`config.mk`:
```
export PLATFORM = ihp-sg13g2
export DESIGN_NAME = multicycle_control
export DESIGN_NICKNAME = d
export VERILOG_FILES = /design/src/rtl/multicycle_control.sv
export SDC_FILE = /design/constraint.sdc
export NUM_CORES = 1
export LEC_CHECK = 0
export ABC_AREA = 1
export BUFFER_PORTS_ARGS = -buffer_cell sg13g2_buf_2
export CORE_ASPECT_RATIO = 1.5
export CORE_MARGIN = 30
export CORE_UTILIZATION = 45
export CTS_BUF_LIST = sg13g2_buf_16
export CTS_CLUSTER_SIZE = 4
export DETAILED_ROUTE_END_ITERATION = 7
export PLACE_DENSITY = 0.68
export REMOVE_ABC_BUFFERS = 1
export SETUP_SLACK_MARGIN = 0.2
export SYNTH_ARGS = -nofsm -noshare
export SYNTH_HDL_FRONTEND = slang
export SYNTH_SLANG_ARGS = --single-unit
```
`constraint.sdc`:
```
create_clock -name clk -period 2.45 [get_ports clk]
set_input_delay 0.3675 -clock clk [delete_from_list [all_inputs] [get_ports clk]]
set_output_delay 0.3675 -clock clk [all_outputs]
set_load 0.01 [all_outputs]
```
`src/rtl/multicycle_control.sv`:
```
// Multi-cycle MIPS control FSM with memory wait states and a retired-instruction counter.
// Optional macro ILLEGAL_OP_TRAP_EN: unknown opcodes park the FSM in TRAP and raise illegal_op.
module multicycle_control #(
  parameter int                    OPCODE_W = 6,
  parameter int                    CNT_W    = 32,
  parameter logic [OPCODE_W-1:0]   OP_RTYPE = 6'b000000,
  parameter logic [OPCODE_W-1:0]   OP_LW    = 6'b100011,
  parameter logic [OPCODE_W-1:0]   OP_SW    = 6'b101011,
  parameter logic [OPCODE_W-1:0]   OP_BEQ   = 6'b000100,
  parameter logic [OPCODE_W-1:0]   OP_ADDI  = 6'b001000,
  parameter logic [OPCODE_W-1:0]   OP_J     = 6'b000010
) (
  input  logic                clk,
  input  logic                rst,
  input  logic [OPCODE_W-1:0] opcode,
  input  logic                mem_ready,
`ifdef ILLEGAL_OP_TRAP_EN
  output logic                illegal_op,
`endif
  output logic                PCWrite,
  output logic                PCWriteCond,
  output logic                IorD,
  output logic                MemRead,
  output logic                MemWrite,
  output logic                MemtoReg,
  output logic                IRWrite,
  output logic [1:0]          PCSource,
  output logic [1:0]          ALUOp,
  output logic                ALUSrcA,
  output logic [1:0]          ALUSrcB,
  output logic                RegWrite,
  output logic                RegDst,
  output logic [3:0]          state,
  output logic                retire,
  output logic [CNT_W-1:0]    retired_cnt
);

  typedef enum logic [3:0] {
    S_IDLE      = 4'd0,
    S_FETCH     = 4'd1,
    S_DECODE    = 4'd2,
    S_MEM_ADDR  = 4'd3,
    S_MEM_RD    = 4'd4,
    S_MEM_WB    = 4'd5,
    S_MEM_WR    = 4'd6,
    S_R_EXEC    = 4'd7,
    S_R_WB      = 4'd8,
    S_BRANCH    = 4'd9,
    S_JUMP      = 4'd10,
    S_ADDI_EXEC = 4'd11,
    S_ADDI_WB   = 4'd12,
    S_TRAP      = 4'd13
  } state_t;

  // fetch marks FETCH so IRWrite/PCWrite can be qualified by mem_ready in the same cycle.
  typedef struct packed {
    logic       pc_write;
    logic       pc_write_cond;
    logic       iord;
    logic       mem_read;
    logic       mem_write;
    logic       mem_to_reg;
    logic       fetch;
    logic [1:0] pc_source;
    logic [1:0] alu_op;
    logic       alu_src_a;
    logic [1:0] alu_src_b;
    logic       reg_write;
    logic       reg_dst;
  } ctrl_t;

  state_t           r_state;
  ctrl_t            r_ctrl;
  logic             r_retire;
  logic [CNT_W-1:0] r_cnt;
  state_t           w_next;
  logic             w_retire_ev;

  function automatic ctrl_t f_decode(input state_t s);
    ctrl_t c;
    c = '0;
    case (s)
      S_FETCH:     begin c.mem_read = 1'b1; c.fetch = 1'b1; c.alu_src_b = 2'b01; end
      S_DECODE:    c.alu_src_b = 2'b11;
      S_MEM_ADDR:  begin c.alu_src_a = 1'b1; c.alu_src_b = 2'b10; end
      S_MEM_RD:    begin c.mem_read = 1'b1; c.iord = 1'b1; end
      S_MEM_WB:    begin c.reg_write = 1'b1; c.mem_to_reg = 1'b1; end
      S_MEM_WR:    begin c.mem_write = 1'b1; c.iord = 1'b1; end
      S_R_EXEC:    begin c.alu_src_a = 1'b1; c.alu_op = 2'b10; end
      S_R_WB:      begin c.reg_write = 1'b1; c.reg_dst = 1'b1; end
      S_BRANCH:    begin
        c.alu_src_a = 1'b1; c.alu_op = 2'b01;
        c.pc_write_cond = 1'b1; c.pc_source = 2'b01;
      end
      S_JUMP:      begin c.pc_write = 1'b1; c.pc_source = 2'b10; end
      S_ADDI_EXEC: begin c.alu_src_a = 1'b1; c.alu_src_b = 2'b10; end
      S_ADDI_WB:   c.reg_write = 1'b1;
      default:     c = '0;
    endcase
    return c;
  endfunction

  always_comb begin
    w_next = S_FETCH;
    case (r_state)
      S_IDLE:      w_next = S_FETCH;
      S_FETCH:     w_next = mem_ready ? S_DECODE : S_FETCH;
      S_DECODE: begin
        case (opcode)
          OP_LW, OP_SW: w_next = S_MEM_ADDR;
          OP_RTYPE:     w_next = S_R_EXEC;
          OP_BEQ:       w_next = S_BRANCH;
          OP_ADDI:      w_next = S_ADDI_EXEC;
          OP_J:         w_next = S_JUMP;
`ifdef ILLEGAL_OP_TRAP_EN
          default:      w_next = S_TRAP;
`else
          default:      w_next = S_FETCH;
`endif
        endcase
      end
      S_MEM_ADDR:  w_next = (opcode == OP_SW) ? S_MEM_WR : S_MEM_RD;
      S_MEM_RD:    w_next = mem_ready ? S_MEM_WB : S_MEM_RD;
      S_MEM_WR:    w_next = mem_ready ? S_FETCH : S_MEM_WR;
      S_R_EXEC:    w_next = S_R_WB;
      S_ADDI_EXEC: w_next = S_ADDI_WB;
`ifdef ILLEGAL_OP_TRAP_EN
      S_TRAP:      w_next = S_TRAP;
`endif
      default:     w_next = S_FETCH;
    endcase
  end

  // DECODE->FETCH only happens for an unrecognised opcode treated as a NOP, which still retires.
  always_comb begin
    w_retire_ev = 1'b0;
    if (w_next == S_FETCH) begin
      case (r_state)
        S_MEM_WB, S_MEM_WR, S_R_WB, S_BRANCH, S_JUMP, S_ADDI_WB, S_DECODE: w_retire_ev = 1'b1;
        default: w_retire_ev = 1'b0;
      endcase
    end
  end

  always_ff @(posedge clk or posedge rst) begin
    if (rst) begin
      r_state  <= S_IDLE;
      r_ctrl   <= '0;
      r_retire <= 1'b0;
      r_cnt    <= '0;
`ifdef ILLEGAL_OP_TRAP_EN
      illegal_op <= 1'b0;
`endif
    end else begin
      r_state  <= w_next;
      r_ctrl   <= f_decode(w_next);
      r_retire <= w_retire_ev;
      if (w_retire_ev) r_cnt <= r_cnt + {{(CNT_W-1){1'b0}}, 1'b1};
`ifdef ILLEGAL_OP_TRAP_EN
      illegal_op <= (w_next == S_TRAP);
`endif
    end
  end

  assign PCWrite     = r_ctrl.pc_write | (r_ctrl.fetch & mem_ready);
  assign PCWriteCond = r_ctrl.pc_write_cond;
  assign IorD        = r_ctrl.iord;
  assign MemRead     = r_ctrl.mem_read;
  assign MemWrite    = r_ctrl.mem_write;
  assign MemtoReg    = r_ctrl.mem_to_reg;
  assign IRWrite     = r_ctrl.fetch & mem_ready;
  assign PCSource    = r_ctrl.pc_source;
  assign ALUOp       = r_ctrl.alu_op;
  assign ALUSrcA     = r_ctrl.alu_src_a;
  assign ALUSrcB     = r_ctrl.alu_src_b;
  assign RegWrite    = r_ctrl.reg_write;
  assign RegDst      = r_ctrl.reg_dst;
  assign state       = r_state;
  assign retire      = r_retire;
  assign retired_cnt = r_cnt;

endmodule

```
==> run_results.csv, run 1 <==
group,metric,value,unit
cts,clockBufferDepth,2,
setup_path,r2r_slack,690,ps
min_path,min_to,"retired_cnt[28]",
logic_synthesis,netlist.area_leader.share,0.585,
grt,grt_start_max_net_pins,9,
cells_and_area,mostFrequentLayoutCells,"buf_2 (61), dfrbpq_1 (50), inv_1 (37), nand2_1 (37)",
timing,drv_slew,0,
cells_and_area,area_growth,23.9,%
floorplan,die_h,178,microns
cells_and_area,multiInputGateArea,1520,sq um
cts,cts_tree,"done",
grt,grt_overflow,0,
cells_and_area,finalNetCount,328,
setup_path,cp-end-kind,"flip-flop",
grt,antenna_found_initial,0,
logic_synthesis,synth.avg_cell_area,17.0,sq um
place,dpl_cell_area,4750,sq um
cells_and_area,n_fill_cell,508,
grt,grt_use_total,0.0474,
logic_synthesis,yosysSeqAreaShare,0.585,
cts,ctsHoldBuffers,0,
place,gp_routability_congestion,0.517,
timing,hold_ws,294,ps
setup_path,worstSetupPathType,"flip-flop to flip-flop",
cells_and_area,ff_latch_area,2450,sq um
cells_and_area,layout_commonest_cell,"buf_2",
min_path,min_path_cells,1,
floorplan,initial_utilization,0.457,
cts,cts_sinks,50,
min_path,hold_start,"retired_cnt[28]",
floorplan,coreArea,9170,sq um
drt,vias_per_cell,5.47,
cells_and_area,fin_util,0.566,
place,io_buffers,61,
timing,rsz0062_at_grt,"no",
cts,cts_made_buffers,9,
timing,slew_headroom,0.869,
logic_synthesis,syn_inst,246,
cells_and_area,finalInstanceArea,5190,sq um
timing,setup_tns,0,ps
setup_path,required,2490,ps
timing,drv_fanout,0,
drt,wl_metal3,3310,microns
timing,hold_violations,0,
floorplan,num_rows,31,
cells_and_area,drive_above_1_share,0.241,
floorplan,io_pins,62,
setup_path,reg2reg_depth,12,
cts,clock_latency,160,ps
setup_path,r2r-start,"state[0]",
pwr,ir_drop,5220,uV
grt,grt_pass1_wl,12700,microns
drt,route.vias.total,1767,
timing,fin_crit_sh,0.717,
logic_synthesis,synthTopCellsByArea,"dfrbpq_1 (58%), nand2_1 (6.4%), xnor2_1 (5.9%)",
timing,fin_crit,1760,ps
timing,fmax,0.570,GHz
timing,timing.final.ws_setup,695,ps
setup_path,arrival,1790,ps
drt,wl_per_cell,25.6,microns
cts,clockRootBuffer,"buf_16",
timing,finalClockSkew,0.992,ps
cts,postCtsSetupBuffers,0,
floorplan,dieArea,24700,sq um
setup_path,cp_max_fo,6,
drt,drc,0,
cts,cts.clk_slew.worst_paths,20,ps
logic_synthesis,synth_top_area_cell,"dfrbpq_1",
drt,metal2_length,4740,microns
setup_path,start_kind,"flip-flop",
logic_synthesis,synth.distinct_cells,24,
pwr,powerDensity,481,nW/um^2
floorplan,n_tap_cell,0,
drt,wl,8270,microns
pwr,p_leak,278,nW
cts,htree_num_levels,3,
logic_synthesis,syn_area,4190,sq um
drt,wl_metal4,220,microns
timing,tightest_slew,330,ps
drt,firstDrtPassIters,4,
logic_synthesis,ys_warn_count,1,
timing,finalSetupViolCount,0,
cells_and_area,antenna-diode-count,0,
flow_run,maxCapViolations,0,
outcome,status,"finished, final reports clean",
place,place_hpwl,6770,microns
floorplan,die_w,139,microns
drt,antenna_left,0,
logic_synthesis,synth_seq_cells,50,
cts,cts_resized,0,
grt,grt_pass1_vias,1826,
drt,drtIter0Drc,95,
setup_path,regToRegEndpoint,"retired_cnt[22]",
min_path,hp-class,"flip-flop to flip-flop",
place,place_ws,535,ps
cell type report:
cell class / count / area share
clock inverters: 6 / 0.00629
repair buffers: 68 / 0.116
flip-flops and latches: 50 / 0.472
inverters: 32 / 0.0339
multi-input cells: 158 / 0.293
clock buffers: 9 / 0.0787
Yosys cell counts:
master and instances:
dfrbpq_1 50, nand2_1 37, inv_1 31, nand3_1 19, nor2_1 19, xnor2_1 17, nor3_1 14, nor2b_1 9
xor2_1 8, a21oi_1 7, buf_1 6, nand4_1 6, nor2_2 4, a22oi_1 3, nand2b_1 3, nand3b_1 3
and2_1 2, o21ai_1 2, a21o_1 1, inv_2 1, nand2_2 1, nand2b_2 1, nor2b_2 1, nor4_1 1
critical path: stages (launching register included):
cell	delay [ps]
dfrbpq_1	240
inv_1	110
nor2_1	80
nor2_1	40
nand3_1	40
nand2_1	50
nor2_1	90
nand2_1	150
nor2_2	90
nand3_1	250
nor3_1	260
nand2_1	120
xnor2_1	110
cell families (layout without fill, tap and decap cells):
logic type | Yosys count | count (layout) | share of synthesized area
xor+xnor | 25 | 25 | 0.0867
simple gates | 120 | 120 | 0.246
compound gates | 13 | 13 | 0.0303
buf+inv | 38 | 115 | 0.0524
flops | 50 | 50 | 0.585
power breakdown:
| part | internal [W] | switching (W) |
|---|---|---|
| registers | 0.00127 | 0.0000520 |
| logic | 0.000160 | 0.000241 |
| clock network | 0.000541 | 0.000238 |
how the worst max path moves through the flow:
| stage | slack, ps | end | from |
|---|---|---|---|
| finish | 690 | retired_cnt[22] | state[0] |
| detailed placement | 530 | retired_cnt[10] | opcode[2] |
| CTS | 660 | retired_cnt[10] | state[0] |
| global route | 410 | retired_cnt[10] | state[0] |
| global placement | 580 | retired_cnt[10] | opcode[2] |
| floorplan | 950 | retired_cnt[17] | opcode[2] |
metal layers:
| layer | part of all wire | GRT usage | up-vias |
|---|---|---|---|
| Metal2 | 0.57 | 0.129 | 770 |
| Metal1 | - | - | 970 |
| Metal5 | 0 | 0 | - |
| Metal3 | 0.40 | 0.0668 | 27 |
| Metal4 | 0.027 | 0.00206 | 0 |
flip-flops by register name, indices dropped and copies added (netlist names):
name and flops:
ALUOp 2, ALUSrcA 1, ALUSrcB 2, IorD 1, MemRead 1, MemWrite 1
MemtoReg 1, PCSource 1, RegDst 1, RegWrite 1, r_ctrl 1, retire 1
retired_cnt 32, state 4
metrics by stage:
step / total power (W) / cells
finish: 0.00250 / 323
global route: 0.00261 / 323
CTS: 0.00253 / 323
detailed placement: 0.00174 / 308
global placement: 0.00174 / 308
floorplan: 0.00156 / 240
(Power assumes the default switching activity.)
==> run 2: changes to the inputs <==
--- a/config.mk
+++ b/config.mk
@@ -13,7 +13,7 @@
 export CTS_BUF_LIST = sg13g2_buf_16
 export CTS_CLUSTER_SIZE = 4
 export DETAILED_ROUTE_END_ITERATION = 7
-export PLACE_DENSITY = 0.68
+export PLACE_DENSITY = 0.71
 export REMOVE_ABC_BUFFERS = 1
 export SETUP_SLACK_MARGIN = 0.2
 export SYNTH_ARGS = -nofsm -noshare
==> constraint.sdc (replaced) <==
create_clock -name clk -period 1.6 [get_ports clk]
set_input_delay 0.24 -clock clk [delete_from_list [all_inputs] [get_ports clk]]
set_output_delay 0.24 -clock clk [all_outputs]
set_load 0.01 [all_outputs]
==> run 2 against run 1 <==
Count of clock-buffer cells in the layout unchanged; worst hold slack worse by 77 ps; sequential power increased by 53%; critical endpoint is now ALUSrcA; largest cell class unchanged.
==> run_results.csv, run 2 (synthesis results as in run 1) <==
group,metric,value,unit
drt,firstDrtPassIters,4,
pwr,p_sw_frac,0.225,
timing,fmax,0.679,GHz
floorplan,die_w,139,microns
setup_path,cp-end-kind,"flip-flop",
grt,grt.busiest_layer,"Metal2",
floorplan,coreArea,9170,sq um
grt,use_metal2,0.150,
drt,wl,9180,microns
timing,slew_headroom,0.901,
setup_path,start_kind,"flip-flop",
floorplan,n_tap_cell,0,
cts,htree_num_levels,3,
cells_and_area,area_growth,38.0,%
pwr,ir_drop,10600,uV
pwr,power_switching,0.000921,W
cells_and_area,ff_latch_area,2470,sq um
grt,use_metal4,0.00243,
floorplan,die_h,178,microns
pwr,finalPower,0.00409,W
cts,clock_latency,160,ps
place,gp_routability_congestion,0.525,
setup_path,path_depth,16,
timing,hold_ws,218,ps
timing,finalClockSkew,3.13,ps
cts,clockBufferDepth,2,
setup_path,reg2reg_depth,16,
cells_and_area,multiInputGateArea,1620,sq um
setup_path,worstSetupPathType,"flip-flop to flip-flop",
pwr,intPower,0.00317,W
pwr,powerDensity,708,nW/um^2
cts,clockRootBuffer,"buf_16",
cells_and_area,largest_reg_flops,32,
timing,hold_violations,0,
pwr,seqPwrFrac,0.495,
drt,antenna_left,0,
grt,grt_pass1_vias,1937,
floorplan,io_pins,62,
timing,tightest_slew,247,ps
cells_and_area,layout_commonest_cell,"buf_2",
floorplan,dieArea,24700,sq um
min_path,hp-class,"input port to flip-flop",
flow_run,maxCapViolations,0,
cells_and_area,finalNetCount,388,
cells_and_area,drive_above_1_share,0.332,
floorplan,num_rows,31,
grt,use_metal3,0.0634,
floorplan,initial_utilization,0.457,
setup_path,required,1640,ps
timing,rsz0062_at_grt,"yes",
timing,drv_slew,0,
cts,cts_made_buffers,9,
pwr,p_leak,250,nW
grt,grt_pass1_wl,13400,microns
cells_and_area,antenna-diode-count,0,
drt,wl_per_cell,24.0,microns
setup_path,path_buf_inv,8,
setup_path,arrival,1520,ps
grt,antenna_found_initial,0,
drt,drtIter0Drc,72,
drt,route.vias.total,2058,
cts,cts.clk_slew.worst_paths,20,ps
setup_path,cp_max_fo,4,
setup_path,path_cells,"inv_4, nand3b_1, nand2_1, nand2_1, nand2_2, nor2b_2, nor2_2, buf_1, buf_1, buf_1, buf_1, buf_1, buf_1, buf_1, nand2b_1, nand2_1",
setup_path,critPathTopFamily,"simple AND/OR/NAND/NOR gates",
cts,ctsHoldBuffers,0,
pwr,clockPowerShare,0.293,
grt,grt_start_max_net_pins,9,
cts,cts_tree,"done",
cells_and_area,n_fill_cell,477,
cts,cts_sinks,50,
drt,drc,0,
setup_path,cp_slowest_cell,"dfrbpq_2",
setup_path,max_stage_delay,210,ps
place,io_buffers,61,
timing,drv_fanout,0,
setup_path,critPathMostFrequentCell,"buf_1",
grt,grt_use_total,0.0510,
timing,fin_crit_sh,0.921,
outcome,status,"finished, final reports clean",
min_path,min_path_cells,2,
pwr,p_comb_frac,0.213,
timing,fin_crit,1470,ps
place,place_hpwl,6960,microns
cells_and_area,mostFrequentLayoutCells,"buf_2 (73), buf_1 (55), dfrbpq_1 (36), inv_1 (36), nand2_1 (30)",
timing,finalSetupViolCount,0,
grt,grt_overflow,0,
drt,vias_per_cell,5.37,
## run 2: metrics by stage
stage | TNS (ps) | instance area (sq um) | util | cells | setup slack, ps
global placement | 0 | 4860 | 0.531 | 323 | 2.40
detailed placement | -66.0 | 4860 | 0.531 | 323 | -42.9
global route | 0 | 5780 | 0.630 | 383 | 16.1
CTS | 0 | 5670 | 0.619 | 372 | 178
floorplan | 0 | 4140 | - | 240 | 163
finish | 0 | 5780 | 0.630 | 383 | 126
## run 2: worst register-to-register path: cells and delay by family (launching register included)
family,cells,stage delay (ps)
buffers and inverters,8,520
DFF,1,210
and+or+nand+nor,8,650
## run 2: timing repair
| item | CTS | global route |
|---|---|---|
| pin swaps | 25 | 14 |
| resized for setup | 38 | 8 |
| endpoints found under the setup margin | 29 | 34 |
| setup buffers | 34 | 11 |
## run 2: power groups by stage
| stage | Clock [W] | Sequential, W | Combinational, W |
|---|---|---|---|
| 2_1_floorplan | 0 | 0.00205 | 0.000345 |
| 3_3_place_gp | 0 | 0.00202 | 0.000688 |
| 3_5_place_dp | 0 | 0.00202 | 0.000696 |
| 4_1_cts | 0.00121 | 0.00202 | 0.000827 |
| 5_1_grt | 0.00126 | 0.00204 | 0.000958 |
| 6_report | 0.00120 | 0.00202 | 0.000870 |
## run 2: layout make-up
type	count	area share
clock inverter	6	0.00565
clock buffer	9	0.0707
timing repair buffer	128	0.184
sequential	50	0.428
multi-input combinational	158	0.280
inverter	32	0.0314
## run 2: path summary, 6_finish.rpt
check                                  endpoint             from  slack, ps
max in group asynchronous        retired_cnt[9]              rst        790
worst min-delay path                   ALUOp[1]        opcode[2]        220
worst min register to register  retired_cnt[27]  retired_cnt[27]        290
worst max-delay path                    ALUSrcA         state[0]        130
min in group asynchronous       retired_cnt[30]              rst        430
worst max register to register          ALUSrcA         state[0]        130
## run 2: routing by layer
metal   part of all wire  routed length (microns)  up-vias
Metal1                 -                        -     1095
Metal2              0.59                     5460      896
Metal3              0.36                     3350       67
Metal4             0.041                      376        0
Metal5                 0                        0        -
==> run 3: changes to the inputs <==
--- a/config.mk
+++ b/config.mk
@@ -13,7 +13,7 @@
 export CTS_BUF_LIST = sg13g2_buf_16
 export CTS_CLUSTER_SIZE = 4
 export DETAILED_ROUTE_END_ITERATION = 7
-export PLACE_DENSITY = 0.71
+export PLACE_DENSITY = 0.68
 export REMOVE_ABC_BUFFERS = 1
 export SETUP_SLACK_MARGIN = 0.2
 export SYNTH_ARGS = -nofsm -noshare
==> constraint.sdc (replaced) <==
create_clock -name clk -period 1.8 [get_ports clk]
set_input_delay 0.27 -clock clk [delete_from_list [all_inputs] [get_ports clk]]
set_output_delay 0.27 -clock clk [all_outputs]
set_load 0.01 [all_outputs]
==> run 3 against run 2 <==
Final cell count is 8.9% lower; via count is 10% lower; wire length down 7.8%; register-to-register slack improved by 130 ps; global-route usage is 0.40 points lower; setup slack improved by 130 ps; combinational power shrank 18%; sequential power decreased by 11%; cell area down 5.0%; sequential cell count unchanged; count of clock-buffer cells in the layout is the same; critical path type unchanged; critical endpoint is now retired_cnt[27].
==> run_results.csv, run 3 (synthesis results as in run 1) <==
group,metric,value,unit
timing,tightest_slew,239,ps
cts,cts_sinks,50,
cells_and_area,area_growth,31.1,%
timing,hold_violations,0,
cts,htree_num_levels,3,
pwr,p_leak,267,nW
setup_path,max_stage_delay,210,ps
place,io_buffers,61,
floorplan,die_w,139,microns
drt,firstDrtPassIters,4,
floorplan,die_h,178,microns
setup_path,required,1840,ps
drt,wl_per_cell,24.3,microns
cells_and_area,multiInputGateArea,1580,sq um
cells_and_area,drive_above_1_share,0.284,
drt,vias_per_cell,5.30,
grt,antenna_found_initial,0,
grt,grt_overflow,0,
setup_path,reg2reg_depth,15,
cells_and_area,mostFrequentLayoutCells,"buf_2 (62), dfrbpq_1 (48), inv_1 (36)",
cts,cts_tree,"done",
floorplan,n_tap_cell,0,
setup_path,path_depth,15,
floorplan,io_pins,62,
timing,finalClockSkew,3.91,ps
cts,cts_made_buffers,9,
min_path,hp-class,"input port to flip-flop",
cts,clock_latency,160,ps
setup_path,cp_max_fo,7,
setup_path,arrival,1590,ps
cells_and_area,finalInstanceArea,5490,sq um
setup_path,path_buf_inv,3,
cells_and_area,n_fill_cell,479,
pwr,ir_drop,3890,uV
timing,finalSetupViolCount,0,
cts,ctsHoldBuffers,0,
cts,clockBufferDepth,2,
min_path,min_path_cells,2,
setup_path,path_cells,"nor2_2, buf_1, buf_1, nand3_1, nand2_1, nand2_1, nand2_1, nor2b_1, nor2_2, nand3_1, buf_8, nor2_2, nand2_2, nor2_1, xor2_1",
pwr,powerDensity,649,nW/um^2
floorplan,coreArea,9170,sq um
timing,fmax,0.648,GHz
timing,slew_headroom,0.905,
drt,drc,0,
cells_and_area,stdcell_count,349,
grt,grt_pass1_vias,1845,
timing,fin_crit_sh,0.858,
setup_path,cp-end-kind,"flip-flop",
setup_path,cp_slowest_cell,"dfrbpq_2",
place,gp_routability_congestion,0.521,
cells_and_area,antenna-diode-count,0,
drt,route.vias.total,1849,
grt,grt_start_max_net_pins,9,
drt,antenna_left,0,
cells_and_area,ff_latch_area,2450,sq um
place,dpl_cell_area,4800,sq um
timing,fin_crit,1540,ps
grt,grt_pass1_wl,12500,microns
drt,drtIter0Drc,94,
cells_and_area,fin_util,0.599,
setup_path,critPathTopFamily,"simple AND/OR/NAND/NOR gates",
drt,wl,8460,microns
timing,setup_tns,0,ps
floorplan,dieArea,24700,sq um
cells_and_area,largest_reg_flops,32,
floorplan,num_rows,31,
floorplan,initial_utilization,0.457,
timing,drv_fanout,0,
flow_run,maxCapViolations,0,
cells_and_area,layout_commonest_cell,"buf_2",
grt,grt_use_total,0.0469,
timing,rsz0062_at_grt,"no",
setup_path,worstSetupPathType,"flip-flop to flip-flop",
cts,clockRootBuffer,"buf_16",
place,place_hpwl,6650,microns
place,dp.cells,314,
cells_and_area,finalNetCount,354,
pwr,finalPower,0.00357,W
outcome,status,"finished, final reports clean",
cts,cts.clk_slew.worst_paths,20,ps
timing,drv_slew,0,
setup_path,start_kind,"flip-flop",
==> run 3: changes by cell type in the layout (fill, tap and decap cells not counted), moves of 4 or more <==
cell      change
buf_1        -27
buf_2        -11
dfrbpq_1     +12
dfrbpq_2     -12
nor2_1        +4
nor2_2        -4
==> run 3: worst paths after layout <==
path	start	endpoint	slack [ps]
max	state[3]	retired_cnt[27]	260
max in group asynchronous	rst	retired_cnt[7]	920
min reg2reg	retired_cnt[10]	retired_cnt[10]	290
min in group asynchronous	rst	state[3]	450
min	opcode[2]	ALUOp[1]	250
max reg2reg	state[3]	retired_cnt[27]	260
==> run 3: area by class of cell <==
type                            instances  share of cell area
Clock inverter                          6             0.00595
Timing Repair Buffer                   94               0.153
Sequential cell                        50               0.447
Inverter                               32              0.0324
Multi-Input combinational cell        158               0.287
Clock buffer                            9              0.0744
==> run 3: through the flow <==
stage          worst slack [ps]  hold slack (ps)
6_report                    256              246
5_1_grt                     170              232
4_1_cts                     186              233
3_5_place_dp               59.6              285
3_3_place_gp               73.4              277
2_1_floorplan               363              291
==> run 3: repair_timing <==
action / in CTS / in global routing
setup buffers: 3 / 17
gates resized for setup: 4 / 15
pin swaps: 1 / 8
setup endpoints to repair: 15 / 29
==> run 3: where the power goes <==
part           switching [W]  internal, W
clock network       0.000323     0.000736
logic               0.000395     0.000321
registers          0.0000665      0.00172
==> run 3: per-layer routing <==
metal | wire (microns) | global-route usage | vias to the layer above
Metal5 | 0 | 0 | -
Metal4 | 238 | 0 | 0
Metal2 | 4880 | 0.129 | 781
Metal3 | 3350 | 0.0666 | 40
Metal1 | - | - | 1028
==> run 3: worst register-to-register path, delay by kind of cell (launching register included) <==
family	cells	stage delay [ps]
and+or+nand+nor	11	820
buffers and inverters	3	310
DFF	1	210
xor gates and xnor gates	1	100
